[config.mk]
export PLATFORM = ihp-sg13g2
export DESIGN_NAME = lcd_ctrl
export DESIGN_NICKNAME = d
export VERILOG_FILES = /design/src/rtl/lcd_pkg.sv /design/src/rtl/lcd_ctrl.sv
export SDC_FILE = /design/constraint.sdc
export NUM_CORES = 1
export LEC_CHECK = 0
export BUFFER_PORTS_ARGS = -buffer_cell sg13g2_buf_2
export CORE_MARGIN = 24
export CORE_UTILIZATION = 45
export CTS_CLUSTER_DIAMETER = 80
export DETAILED_ROUTE_END_ITERATION = 7
export SLEW_MARGIN = 20
export SYNTH_ARGS = -nofsm -noshare
export SYNTH_HDL_FRONTEND = slang
export SYNTH_SLANG_ARGS = --single-unit
[constraint.sdc]
create_clock -name clock_160 -period 1.6 [get_ports clock_160]
set_input_delay 0.16 -clock clock_160 [delete_from_list [all_inputs] [get_ports clock_160]]
set_output_delay 0.16 -clock clock_160 [all_outputs]
set_load 0.02 [all_outputs]
[src/rtl/lcd_pkg.sv]
// Shared types and init ROM for the HD44780 character LCD sequencer.
package lcd_pkg;

  typedef enum logic [2:0] {
    S_PWRUP,
    S_SETUP,
    S_STROBE,
    S_HOLD,
    S_WAIT,
    S_IDLE
  } state_t;

  typedef enum logic [1:0] {
    W_INIT1,
    W_INIT2,
    W_EXEC,
    W_LONG
  } wait_sel_t;

  localparam int INIT_STEPS = 7;
  localparam int STEP_W     = $clog2(INIT_STEPS);

  typedef logic [STEP_W-1:0] step_t;

  localparam step_t LAST_STEP = step_t'(INIT_STEPS - 1);

  // 8-bit bus, 2 lines, display on / cursor off, clear, entry mode increment.
  function automatic logic [7:0] init_byte(input step_t s);
    case (s)
      3'd0, 3'd1, 3'd2, 3'd3: return 8'h38;
      3'd4:                   return 8'h0C;
      3'd5:                   return 8'h01;
      3'd6:                   return 8'h06;
      default:                return 8'h00;
    endcase
  endfunction

  function automatic wait_sel_t init_wait(input step_t s);
    case (s)
      3'd0:    return W_INIT1;
      3'd1:    return W_INIT2;
      3'd5:    return W_LONG;
      default: return W_EXEC;
    endcase
  endfunction

  // Clear (0x01) and return-home (0x02/0x03) need the long execution time.
  function automatic logic is_long_cmd(input logic rs, input logic [7:0] d);
    return !rs && (d[7:2] == 6'd0) && (d[1:0] != 2'd0);
  endfunction

  function automatic int unsigned max_u(input int unsigned a, input int unsigned b);
    return (a > b) ? a : b;
  endfunction

endpackage

[src/rtl/lcd_ctrl.sv]
// Write-only HD44780 sequencer: power-up init, then one byte per valid/ready transfer.
module lcd_ctrl
  import lcd_pkg::*;
#(
  parameter int unsigned POWERUP_CYC = 2_400_000,
  parameter int unsigned INIT1_CYC   = 656_000,
  parameter int unsigned INIT2_CYC   = 16_000,
  parameter int unsigned SETUP_CYC   = 16,
  parameter int unsigned EN_CYC      = 80,
  parameter int unsigned HOLD_CYC    = 16,
  parameter int unsigned EXEC_CYC    = 8_000,
  parameter int unsigned LONG_CYC    = 320_000,
  parameter bit          BACKLIGHT   = 1'b1
) (
  input  logic       clock_160,
  input  logic       inp_resn,
  input  logic       wr_valid,
  input  logic       wr_rs,
  input  logic [7:0] wr_data,
  output logic       wr_ready,
  output logic       init_done,
  output logic [7:0] lcd_data,
  output logic       lcd_rs,
  output logic       lcd_en,
  output logic       lcd_on,
  output logic       lcd_blon
);

  localparam int unsigned MAX_CYC =
    max_u(max_u(max_u(POWERUP_CYC, INIT1_CYC), max_u(INIT2_CYC, SETUP_CYC)),
          max_u(max_u(EN_CYC, HOLD_CYC), max_u(EXEC_CYC, LONG_CYC)));
  localparam int CW = $clog2(MAX_CYC + 1);

  typedef logic [CW-1:0] cnt_t;

  localparam cnt_t ONE = cnt_t'(1);

  // A state loaded with N leaves on the cycle the counter hits zero, i.e. after N cycles.
  function automatic cnt_t load(input int unsigned n);
    return cnt_t'(n - 1);
  endfunction

  function automatic int unsigned wait_cycles(input wait_sel_t sel);
    case (sel)
      W_INIT1: return INIT1_CYC;
      W_INIT2: return INIT2_CYC;
      W_LONG:  return LONG_CYC;
      default: return EXEC_CYC;
    endcase
  endfunction

  state_t     state_q, state_d;
  cnt_t       cnt_q, cnt_d;
  step_t      step_q, step_d;
  logic       rs_q, rs_d;
  logic [7:0] data_q, data_d;
  logic       en_q, en_d;
  logic       ready_q, ready_d;
  logic       done_q, done_d;
  logic       cnt_zero;
  wait_sel_t  sel;

  assign cnt_zero = (cnt_q == '0);

  always_ff @(posedge clock_160 or negedge inp_resn) begin
    if (!inp_resn) begin
      state_q <= S_PWRUP;
      cnt_q   <= load(POWERUP_CYC);
      step_q  <= '0;
      rs_q    <= 1'b0;
      data_q  <= 8'h00;
      en_q    <= 1'b0;
      ready_q <= 1'b0;
      done_q  <= 1'b0;
    end else begin
      state_q <= state_d;
      cnt_q   <= cnt_d;
      step_q  <= step_d;
      rs_q    <= rs_d;
      data_q  <= data_d;
      en_q    <= en_d;
      ready_q <= ready_d;
      done_q  <= done_d;
    end
  end

  always_comb begin
    state_d = state_q;
    cnt_d   = cnt_q;
    step_d  = step_q;
    rs_d    = rs_q;
    data_d  = data_q;
    done_d  = done_q;
    sel     = W_EXEC;

    case (state_q)
      S_PWRUP: begin
        if (cnt_zero) begin
          state_d = S_SETUP;
          cnt_d   = load(SETUP_CYC);
          step_d  = '0;
          rs_d    = 1'b0;
          data_d  = init_byte('0);
        end else begin
          cnt_d = cnt_q - ONE;
        end
      end
      S_SETUP: begin
        if (cnt_zero) begin
          state_d = S_STROBE;
          cnt_d   = load(EN_CYC);
        end else begin
          cnt_d = cnt_q - ONE;
        end
      end
      S_STROBE: begin
        if (cnt_zero) begin
          state_d = S_HOLD;
          cnt_d   = load(HOLD_CYC);
        end else begin
          cnt_d = cnt_q - ONE;
        end
      end
      S_HOLD: begin
        // Init steps take their wait from the ROM; requester bytes from the command decode.
        if (done_q) begin
          sel = is_long_cmd(rs_q, data_q) ? W_LONG : W_EXEC;
        end else begin
          sel = init_wait(step_q);
        end
        if (cnt_zero) begin
          state_d = S_WAIT;
          cnt_d   = load(wait_cycles(sel));
        end else begin
          cnt_d = cnt_q - ONE;
        end
      end
      S_WAIT: begin
        if (cnt_zero) begin
          if (!done_q && (step_q != LAST_STEP)) begin
            state_d = S_SETUP;
            cnt_d   = load(SETUP_CYC);
            step_d  = step_q + step_t'(1);
            rs_d    = 1'b0;
            data_d  = init_byte(step_q + step_t'(1));
          end else begin
            state_d = S_IDLE;
            done_d  = 1'b1;
          end
        end else begin
          cnt_d = cnt_q - ONE;
        end
      end
      S_IDLE: begin
        if (wr_valid && ready_q) begin
          state_d = S_SETUP;
          cnt_d   = load(SETUP_CYC);
          rs_d    = wr_rs;
          data_d  = wr_data;
        end
      end
      default: begin
        state_d = S_PWRUP;
        cnt_d   = load(POWERUP_CYC);
      end
    endcase
  end

  assign en_d    = (state_d == S_STROBE);
  assign ready_d = (state_d == S_IDLE);

  assign wr_ready  = ready_q;
  assign init_done = done_q;
  assign lcd_data  = data_q;
  assign lcd_rs    = rs_q;
  assign lcd_en    = en_q;
  assign lcd_on    = 1'b1;
  assign lcd_blon  = BACKLIGHT;

endmodule

======== Yosys cells after proc, flatten, opt, wreduce, memory -nomap -nowiden ========
Cells that the tools add are included.
Widths: inputs -> output; s select.
storage, ports and cells
  bits in registers ....................... 40
  bits in latches ......................... 0
  RAM bits ................................ 0
  memory bits (read-only) ................. 0
  word-level logic and storage cells ...... 93
  memories kept ........................... 0
cells by class
  add/subtract/negate cells ............... 3
  multipliers ............................. 0
  div/mod/pow operators ................... 0
  $lt $le $gt $ge ......................... 0
  equality and inequality tests ........... 23
  shift-type cells ........................ 0
  mux-type cells .......................... 37
  bitwise gates (word level) .............. 1
  reduce and logical (&&, ||, !) cells .... 21
operators with widths
  operator               count
  $mux 22                8
  $pmux 22 s5            1
  $pmux 20 s3            1
  $sub 22x1->22 const B  2
  $mux 8                 4
  $mux 3                 10
  $pmux 6 s4             1
  $pmux 8 s3             1
  $logic_not 22->1       1
  $eq 3x3->1 const B     7
  $pmux 3 s6             1
  $eq 3x2->1 const B     5
  $eq 3x1->1 const B     3
  $logic_not 3->1        3
  $ne 2x2->1 const B     4
  $logic_not 6->1        1
  $ne 3x3->1 const B     2
  $pmux 2 s3             1
  $pmux 3 s2             1
  $mux 1                 5
  $reduce_and 5->1       1
  $logic_and 1x1->1      4
  $mux 2                 2
  $reduce_and 4->1       1
  13 further kinds       15

======== Depth between registers and ports, before layout ========
Gate-level depths: netlist of run 1.
  depth after elaboration ................. 13
  gate-level depth with buffers ........... 9

======== Least setup slack after synthesis of run 1 ========
OpenSTA, ideal clock, no wires.
  path kind ............................... reg2reg
  from .................................... reg cnt_q[0]
  to ...................................... reg data_q[4] (netlist: lcd_data[4])
  arrival ................................. 1.277 ns
  slack ................................... 0.201 ns
  stages on the path, launching flop included .. 9
  cells stage by stage .................... dfrbpq_1 -> nand4_1 -> nor2_2 -> nand4_1 -> buf_4 -> o21ai_1 -> and2_1 -> buf_8 -> mux2_1
on the way
  longest elaborated chain between the ends .. 3
  elaborated cells between the ends (all ways) .. 4
  those cells by class .................... eq/ne: 2; reduce/logical: 2
ends and longest elaborated chain
  element                                RTL line        source
  from (decl)                            lcd_ctrl.sv:53  cnt_t cnt_q, cnt_d;
  from (signal assigned)                 lcd_ctrl.sv:68  cnt_q <= load(POWERUP_CYC);
  from (signal assigned)                 lcd_ctrl.sv:77  cnt_q <= cnt_d;
  $logic_not 22->1 (*)                   lcd_ctrl.sv:63  assign cnt_zero = (cnt_q == '0);
  $ne 2x2->1 (no source line)            --
  $reduce_and 5->1 (no source line) (*)  --
  to (signal assigned)                   lcd_ctrl.sv:80  data_q <= data_d;
  to (decl)                              lcd_ctrl.sv:56  logic [7:0] data_q, data_d;
Mark *: on every way between the ends. The rest lies on a longest branch, timed or not.
A chain may end at the register's enable or synchronous reset.

======== Worst setup path after layout of run 1 ========
  from .................................... reg cnt_q[10]
  to ...................................... reg cnt_q[18]
on the way
  longest elaborated chain between the ends .. 3
  elaborated cells between the ends (all ways) .. 9
  those cells by class .................... add/sub: 1; eq/ne: 1; mux: 5; reduce/logical: 2
ends and longest elaborated chain
  element                                                   RTL line         source
  $sub 22x1->22 / $logic_not 22->1 (equally long branches)  --
  $mux 22 (tied with other cells)                           lcd_ctrl.sv:109  if (cnt_zero) begin
  $pmux 22 s5 / $reduce_and 2->1 (equally long branches)    --
Parallel ways exist; a longest one is shown, timed or not.

==> impl_metrics.py, run 1 <==
metrics = {
    "status": {
        "status": "finished, violations left",
        "violations": "negative setup slack",
    },
    "yosys": {
        "synth_area_um2": 4318,
        "synth_xor_area_share_pct": 1.681,
        "synth_cell_types": 37,
        "synth_mux_area_share_pct": 4.622,
        "synth_warnings": 1,
        "synth_comb_area_leader": "simple AND/OR/NAND/NOR gates",
        "synth_area_per_cell_um2": 15.59,
        "synth-compound-area-share_pct": 14.49,
        "synth_cells": 277,
        "yosysSeqAreaShare_pct": 45.38,
        "synth-simple-area-share_pct": 27.19,
        "ys_seq_elements": 40,
    },
    "global_routing": {
        "antenna_found_initial": 0,
        "grt_start_max_net_pins": 9,
        "grt.overflow.total": 0,
        "grt.total_usage_pct": 5.638,
        "grt_pass1_wl_um": 13640,
        "grt_pass1_vias": 2279,
    },
    "die": {
        "die_x_um": 146.0,
        "rows": 25,
        "start_util_pct": 46.67,
        "fp.coreArea_um2": 9253,
        "num_io_pins": 26,
        "dieArea_um2": 21300,
        "nWellTaps": 0,
        "die_h_um": 146.0,
    },
    "sta": {
        "worst_slack_ps": -1.774,
        "max_slew.worst_pin.slew_ps": 263.0,
        "min_period_over_period_pct": 100.1,
        "worst_clock_skew_ps": 8.113,
        "rsz0062_at_grt": "true",
        "fmax_mhz": 624.3,
        "hold_viol_final": 0,
        "holdWs_ps": 171.2,
        "fin_crit_ps": 1602,
        "maxSlewViolCount": 0,
        "drv_fanout": 0,
        "setup_violations": 1,
        "relSlewSlack_pct": 89.51,
    },
    "final_layout": {
        "multi_input_area_um2": 2094,
        "area_growth_pct": 13.03,
        "final_cell_mix": "40 x buf_1, 36 x dfrbpq_1, 30 x buf_2",
        "antenna_cells": 0,
        "fillers": 543,
        "drive_gt1_share_pct": 16.81,
        "finish.utilization_pct": 52.75,
        "nets": 359,
        "postLayoutCellArea_um2": 4881,
        "layout_commonest_cell": "buf_1",
        "fin_cells": 345,
        "register_area_um2": 1967,
    },
    "setup_path": {
        "crit_path_end_kind": "flip-flop",
        "reg2reg_slack_ps": -2,
        "rr_endpoint": "cnt_q[18]",
        "worstReg2RegStart": "cnt_q[10]",
        "worst_ep_required_time_ps": 1670,
        "critical_path_class": "reg2reg",
        "crit_path_start_kind": "flip-flop",
        "reg2regPathDepth": 8,
        "cp.arrival_ps": 1670,
        "crit_fanout": 5,
    },
    "power": {
        "ir_drop_v": 0.002421,
        "power_w": 0.001751,
        "cellPowerDensity_nw_per_um2": 358.8,
        "leakage_nw": 293.2,
    },
    "detailed_routing": {
        "vias": 2218,
        "detail_route.vias_per_cell": 6.429,
        "drtAntennaViolNets": 0,
        "drc_errors": 0,
        "first_iter_violations": 168,
        "dr.pass1.iters": 4,
        "routed_wl_um": 8791,
        "wire_per_inst_um": 25.48,
    },
    "place": {
        "dpl.cell_count": 318,
        "io_buffers": 23,
        "dpl.hpwl_um": 6629,
        "gp_congestion": 0.4554,
        "placed_area_um2": 4569,
    },
    "job": {
        "max-cap-violations": 0,
    },
    "clock_network": {
        "hold_buffers": 0,
        "clk_pin_slew_ps": 50,
        "cts_buffers": 9,
        "htree_levels": 3,
        "cts_root_buf": "buf_4",
        "clk_path_buf_depth": 2,
        "cts_sinks": 40,
        "cts_tree": "built",
        "insertion_delay_ps": 230,
    },
    "hold_path": {
        "min_path_type": "in2async",
    },
}
## critical path, stage by stage, from the launching register on
cell and delay (ps):
dfrbpq_2 210, nand3_1 180, nor4_2 250, buf_1 130, and4_2 190, buf_2 100, nor2_2 70, buf_2 120
a221oi_1 180
## flip-flops by register name, indices dropped and copies added (netlist names)
| name | flops |
|---|---|
| cnt_q | 22 |
| lcd_data | 8 |
| state_q | 3 |
| step_q | 3 |
| init_done | 1 |
| lcd_en | 1 |
| lcd_rs | 1 |
| wr_ready | 1 |
## synthesized netlist by cell type, drive strengths merged
master	number	share of area (%)
xnor2	4	1.3
nor4	6	1.8
mux2	11	4.6
nor2	24	4.2
nor2b	4	0.84
and3	3	0.88
tiehi	1	0.17
nand2	32	5.5
and4	2	0.67
a21oi	16	3.5
inv	17	2.2
nand4	5	1.3
or2	5	1.1
or4	2	0.71
and2	12	2.5
nand3	13	2.7
xor2	1	0.34
nand2b	4	0.84
a21o	8	2.4
nand3b	3	0.88
or3	2	0.59
dfrbpq	40	45
a22oi	2	0.50
o21ai	26	5.5
nor3	13	2.7
a221oi	8	2.7
buf	13	4.3
## kinds of logic (layout without fill, tap and decap cells)
logic type,count (synthesis),count (layout)
and+or+nand+nor,130,130
AOI/OAI and AO/OA,60,60
DFF,40,40
buffers and inverters,30,97
muxes,11,11
xor gates and xnor gates,5,5
other,1,2
## timing repair
| action | CTS | global route |
|---|---|---|
| setup buffers | 0 | 18 |
| hold endpoints to repair | 0 | 0 |
| endpoints found under the setup margin | 3 | 36 |
| pin swaps | 0 | 8 |
| gates resized for setup | 1 | 17 |
## stage by stage
step	TNS, ps	worst slack (ps)
after floorplan	0	200.8
after CTS	0	15.26
after global placement	0	21.29
after global routing	-1082	-84.80
final	-1.774	-1.774
after detailed placement	0	15.43
## where the power goes
part	internal (W)	switching, W
clock network	0.000206	0.000226
logic	0.00000947	0.0000179
registers	0.00129	0
total	0.00151	0.000244
## routing by layer
metal / wire (µm) / GRT usage [%] / up-vias
Metal4: 297 / 0 / 2
Metal3: 3877 / 9.536 / 63
Metal2: 4589 / 13.43 / 1019
Metal1: - / - / 1134
Metal5: 26 / 0 / -
## cell type report
class | instances | area share (%)
Tie cell | 2 | 0.2974
Sequential cell | 40 | 40.30
Timing Repair Buffer | 71 | 11.82
Inverter | 17 | 2.007
Multi-Input combinational cell | 206 | 42.90
Clock buffer | 9 | 2.677
## worst max-delay path by stage
stage / startpoint / endpoint / slack, ps
finish: cnt_q[10] / cnt_q[18] / -2
global route: cnt_q[10] / cnt_q[17] / -80
CTS: cnt_q[0] / cnt_q[13] / 20
detailed placement: cnt_q[10] / cnt_q[15] / 20
global placement: cnt_q[10] / cnt_q[15] / 20
floorplan: cnt_q[0] / lcd_data[4] / 200
No activity file was read; power rests on OpenSTA's default activity.
==> run 2, diff against run 1 <==
Settings changed: PLACE_DENSITY from default to 0.65, SKIP_LAST_GASP from default to 1.
==> impl_metrics.py, run 2 (synthesized netlist as in run 1, its figures left out) <==
metrics = {
    "status": {
        "status": "completed",
    },
    "detailed_routing": {
        "wire_per_inst_um": 25.46,
        "drtAntennaViolNets": 0,
        "wl_metal2_um": 4526,
        "top_layer_used": "Metal4",
        "wl_metal3_um": 3867,
        "vias": 2217,
        "detail_route.vias_per_cell": 6.426,
        "dr.pass1.iters": 4,
        "routed_wl_um": 8782,
        "wl_metal4_um": 387,
        "drc_errors": 0,
        "first_iter_violations": 163,
    },
    "place": {
        "dpl.hpwl_um": 6629,
        "io_buffers": 23,
        "gp_congestion": 0.4554,
    },
    "global_routing": {
        "antenna_found_initial": 0,
        "grt_start_max_net_pins": 9,
        "grt_pass1_wl_um": 13640,
        "grt.total_usage_pct": 5.638,
        "grt.overflow.total": 0,
        "grt_pass1_vias": 2279,
    },
    "die": {
        "num_io_pins": 26,
        "die_h_um": 146.0,
        "dieArea_um2": 21300,
        "start_util_pct": 46.67,
        "die_x_um": 146.0,
        "nWellTaps": 0,
        "rows": 25,
        "fp.coreArea_um2": 9253,
    },
    "sta": {
        "relSlewSlack_pct": 89.49,
        "fin_crit_ps": 1596,
        "drv_fanout": 0,
        "rsz0062_at_grt": "true",
        "min_period_over_period_pct": 99.74,
        "fmax_mhz": 626.7,
        "maxSlewViolCount": 0,
        "worst_clock_skew_ps": 7.665,
        "holdWs_ps": 170.6,
        "setup_violations": 0,
        "hold_viol_final": 0,
        "max_slew.worst_pin.slew_ps": 263.5,
    },
    "clock_network": {
        "clk_pin_slew_ps": 50,
        "cts_tree": "built",
        "cts_sinks": 40,
        "clk_path_buf_depth": 2,
        "hold_buffers": 0,
        "cts_buffers": 9,
        "htree_levels": 3,
        "cts_root_buf": "buf_4",
        "insertion_delay_ps": 230,
    },
    "setup_path": {
        "slowest_delay_ps": 250,
        "crit_slowest_cell": "nor4_2",
        "worstReg2RegStart": "cnt_q[10]",
        "critical_path_class": "reg2reg",
        "crit_path_start_kind": "flip-flop",
        "worst_ep_required_time_ps": 1670,
        "cp_common_cell": "buf_2",
        "crit_chain": "nand3_1 > nor4_2 > buf_1 > and4_2 > buf_2 > nor2_2 > buf_2 > a221oi_1",
        "cp.arrival_ps": 1670,
        "crit_path_end_kind": "flip-flop",
        "crit_start": "cnt_q[10]",
        "crit_fanout": 5,
    },
    "power": {
        "leakage_nw": 293.6,
        "sw_frac_of_total_pct": 13.90,
        "power_frac_seq_pct": 73.8,
        "cellPowerDensity_nw_per_um2": 358.9,
        "ir_drop_v": 0.002423,
        "p_sw_w": 0.0002434,
        "p_comb_share_pct": 1.6,
        "clockPowerShare_pct": 24.7,
        "intPower_w": 0.001507,
    },
    "final_layout": {
        "antenna_cells": 0,
        "finish.utilization_pct": 52.71,
        "area_growth_pct": 12.94,
        "drive_gt1_share_pct": 16.52,
        "nets": 359,
        "largest_register_ffs": 22,
        "layout_commonest_cell": "buf_1",
        "final_cell_mix": "40 x buf_1, 36 x dfrbpq_1, 30 x nand2_1, 30 x buf_2, 26 x o21ai_1",
        "largest-register": "cnt_q",
    },
    "hold_path": {
        "min_path_type": "in2async",
    },
    "job": {
        "max-cap-violations": 0,
    },
}
-- run 2: cell types whose count changed in the layout (fill, tap and decap cells not counted) --
cell     delta
nand2_2     -1
nand2_1     +1
-- run 2: through the flow --
stage | area (µm²) | worst slack (ps) | std cells | TNS [ps] | total power (W)
CTS | 4701 | 15.26 | 327 | 0 | 0.001756
finish | 4877 | 4.230 | 345 | 0 | 0.001751
global placement | 4569 | 21.29 | 318 | 0 | 0.001333
global route | 4877 | -85.65 | 345 | -1120 | 0.001801
detailed placement | 4569 | 15.43 | 318 | 0 | 0.001333
floorplan | 4326 | 200.8 | 278 | 0 | 0.001310
-- run 2: final cells by class --
type | instances | area (µm²)
tie cells | 2 | 14.52
clock buffers | 9 | 130.6
flip-flops and latches | 40 | 1967
multi-input cells | 206 | 2090
inverters | 17 | 97.98
repair buffers | 71 | 577.0
fillers | 543 | 4376
-- run 2: final timing paths --
| check | endpoint | slack [ps] | depth (start not counted) |
|---|---|---|---|
| setup / recovery | cnt_q[18] | 4 | 8 |
| hold / removal | lcd_data[0] | 170 | 1 |
| setup reg to reg | cnt_q[18] | 4 | 8 |
| hold reg to reg | cnt_q[5] | 300 | 2 |
| max in group asynchronous | cnt_q[6] | 940 | 3 |
| min in group clock_160 | lcd_rs | 190 | 3 |
-- run 2: what timing repair did --
| item | 4_1_cts | 5_1_grt |
|---|---|---|
| setup buffers | 0 | 18 |
| endpoints found under the setup margin | 3 | 36 |
| resized for setup | 1 | 16 |
| pin swaps | 0 | 8 |
-- run 2: power by group through the flow --
stage               registers (W)  clock network (W)   logic [W]
global route              0.00129           0.000482   0.0000301
finish                    0.00129           0.000432   0.0000274
floorplan                 0.00131                  0  0.00000351
detailed placement        0.00131                  0   0.0000271
CTS                       0.00129           0.000438   0.0000273
global placement          0.00131                  0   0.0000272
-- run 2: metal layers --
| metal | track usage [%] | vias up |
|---|---|---|
| Metal5 | 0 | - |
| Metal4 | 0 | 0 |
| Metal3 | 9.536 | 63 |
| Metal2 | 13.43 | 1019 |
| Metal1 | - | 1135 |
-- run 2: critical path: cells and delay by family (launching register included) --
kind                   cells  cell delay (ps)
buffers and inverters      3              340
DFF                        1              210
AOI/OAI and AO/OA          1              180
and+or+nand+nor            4              690
==> run 3, diff against run 2 <==
--- a/config.mk
+++ b/config.mk
@@ -7,5 +7,5 @@
 export LEC_CHECK = 0
 export BUFFER_PORTS_ARGS = -buffer_cell sg13g2_buf_2
-export CORE_MARGIN = 24
+export CORE_MARGIN = 22
 export CORE_UTILIZATION = 45
 export CTS_CLUSTER_DIAMETER = 80
==> constraint.sdc (replaced) <==
create_clock -name clock_160 -period 1.6 [get_ports clock_160]
set_input_delay 0.08 -clock clock_160 [delete_from_list [all_inputs] [get_ports clock_160]]
set_output_delay 0.08 -clock clock_160 [all_outputs]
set_load 0.02 [all_outputs]
==> impl_metrics.py, run 3 (synthesized netlist as in run 1, its figures left out) <==
metrics = {
    "sta": {
        "fmax_mhz": 684.3,
        "maxSlewViolCount": 0,
        "drv_fanout": 0,
        "fin_crit_ps": 1461,
        "worst_clock_skew_ps": 3.343,
        "hold_viol_final": 0,
        "max_slew.worst_pin.slew_ps": 252.3,
        "relSlewSlack_pct": 89.94,
        "rsz0062_at_grt": "false",
        "setup-tns-final_ps": 0,
        "setup_violations": 0,
        "min_period_over_period_pct": 91.34,
    },
    "die": {
        "num_io_pins": 26,
        "start_util_pct": 46.90,
        "die_x_um": 142.0,
        "dieArea_um2": 20150,
        "fp.coreArea_um2": 9208,
        "rows": 25,
        "die_h_um": 142.0,
        "nWellTaps": 0,
    },
    "detailed_routing": {
        "detail_route.vias_per_cell": 6.384,
        "drtAntennaViolNets": 0,
        "wire_per_inst_um": 25.34,
        "wl_metal3_um": 3742,
        "routed_wl_um": 8437,
        "wl_metal4_um": 350,
        "dr.pass1.iters": 4,
        "drc_errors": 0,
        "vias": 2126,
        "wl_metal2_um": 4337,
        "first_iter_violations": 104,
    },
    "final_layout": {
        "nets": 347,
        "antenna_cells": 0,
        "largest-register": "cnt_q",
        "fin_cells": 333,
        "layout_commonest_cell": "dfrbpq_1",
        "area_growth_pct": 10.46,
        "final_cell_mix": "39 x dfrbpq_1, 30 x nand2_1, 30 x buf_1",
        "fillers": 571,
        "drive_gt1_share_pct": 15.02,
        "largest_register_ffs": 22,
    },
    "clock_network": {
        "insertion_delay_ps": 230,
        "clk_pin_slew_ps": 40,
        "hold_buffers": 0,
        "cts_tree": "built",
        "cts_root_buf": "buf_4",
        "htree_levels": 3,
        "cts_sinks": 40,
        "clk_path_buf_depth": 2,
        "cts_buffers": 9,
    },
    "global_routing": {
        "grt.total_usage_pct": 5.998,
        "grt.overflow.total": 0,
        "grt_pass1_wl_um": 13240,
        "antenna_found_initial": 0,
        "grt_pass1_vias": 2159,
        "grt_start_max_net_pins": 9,
    },
    "setup_path": {
        "crit_fanout": 8,
        "slowest_delay_ps": 290,
        "crit_path_end_kind": "flip-flop",
        "crit_path_start_kind": "flip-flop",
        "crit_slowest_cell": "and4_2",
        "crit_chain": "nand4_1 > nor2_2 > and4_2 > buf_1 > and2_1 > nand2_1 > nand3_1",
        "reg2regPathDepth": 7,
        "cp.arrival_ps": 1570,
        "critical_path_class": "reg2reg",
        "worst_ep_required_time_ps": 1710,
    },
    "status": {
        "status": "completed",
    },
    "place": {
        "dpl.hpwl_um": 6633,
        "io_buffers": 23,
        "dpl.cell_count": 320,
        "gp_congestion": 0.4668,
    },
    "job": {
        "max-cap-violations": 0,
    },
    "power": {
        "cellPowerDensity_nw_per_um2": 364.4,
        "leakage_nw": 290.4,
        "ir_drop_v": 0.005331,
    },
    "hold_path": {
        "min_path_type": "in2async",
    },
}
run 3: power breakdown:
group / switching [W] / internal (W) / total [W]
Sequential: 0 / 0.00129 / 0.00129
Clock: 0.000213 / 0.000206 / 0.000419
Combinational: 0.0000181 / 0.00000948 / 0.0000276
run 3: final cells by class:
| type | count | area [µm²] | share of cell area [%] |
|---|---|---|---|
| clock buffers | 9 | 130.6 | 2.739 |
| multi-input cells | 206 | 2079 | 43.59 |
| repair buffers | 59 | 486.3 | 10.19 |
| flip-flops and latches | 40 | 1961 | 41.12 |
| inverters | 17 | 97.98 | 2.054 |
| tie cells | 2 | 14.52 | 0.3043 |
run 3: path summary, 6_finish.rpt:
check	slack [ps]	to	from
setup / recovery	140	cnt_q[19]	cnt_q[2]
hold / removal	80	lcd_data[0]	inp_resn
setup reg to reg	140	cnt_q[19]	cnt_q[2]
hold reg to reg	300	cnt_q[5]	cnt_q[5]
max in group asynchronous	1070	cnt_q[4]	inp_resn
min in group clock_160	100	lcd_data[7]	wr_data[7]
run 3: worst max-delay path: cells and delay by family, from the launching register on:
family	cells	cell delay [ps]
flops	1	230
buf+inv	1	130
simple gates	6	990
run 3: timing repair:
action                     in CTS  in global routing
gates resized for setup         0                  9
setup buffers                   0                  4
setup endpoints to repair       0                 26
run 3: metrics by stage:
step | hold WS [ps] | util [%] | cell area (µm²) | total power, W | setup slack [ps]
final | 80.71 | 51.80 | 4770 | 0.001738 | 138.6
after global routing | 67.22 | 51.80 | 4770 | 0.001787 | 1.845
after CTS | 78.50 | 51.23 | 4717 | 0.001752 | 17.97
after detailed placement | 281.0 | 49.81 | 4587 | 0.001334 | 39.48
after global placement | 284.6 | 49.81 | 4587 | 0.001334 | 117.3
after floorplan | 177.0 | - | 4326 | 0.001310 | 200.8
run 3: layer usage:
metal,vias up,share of wire (%),track usage [%]
Metal1,1115,-,-
Metal2,945,51,15.02
Metal3,64,44,9.577
Metal4,2,4.1,0.07062
Metal5,-,0.083,0
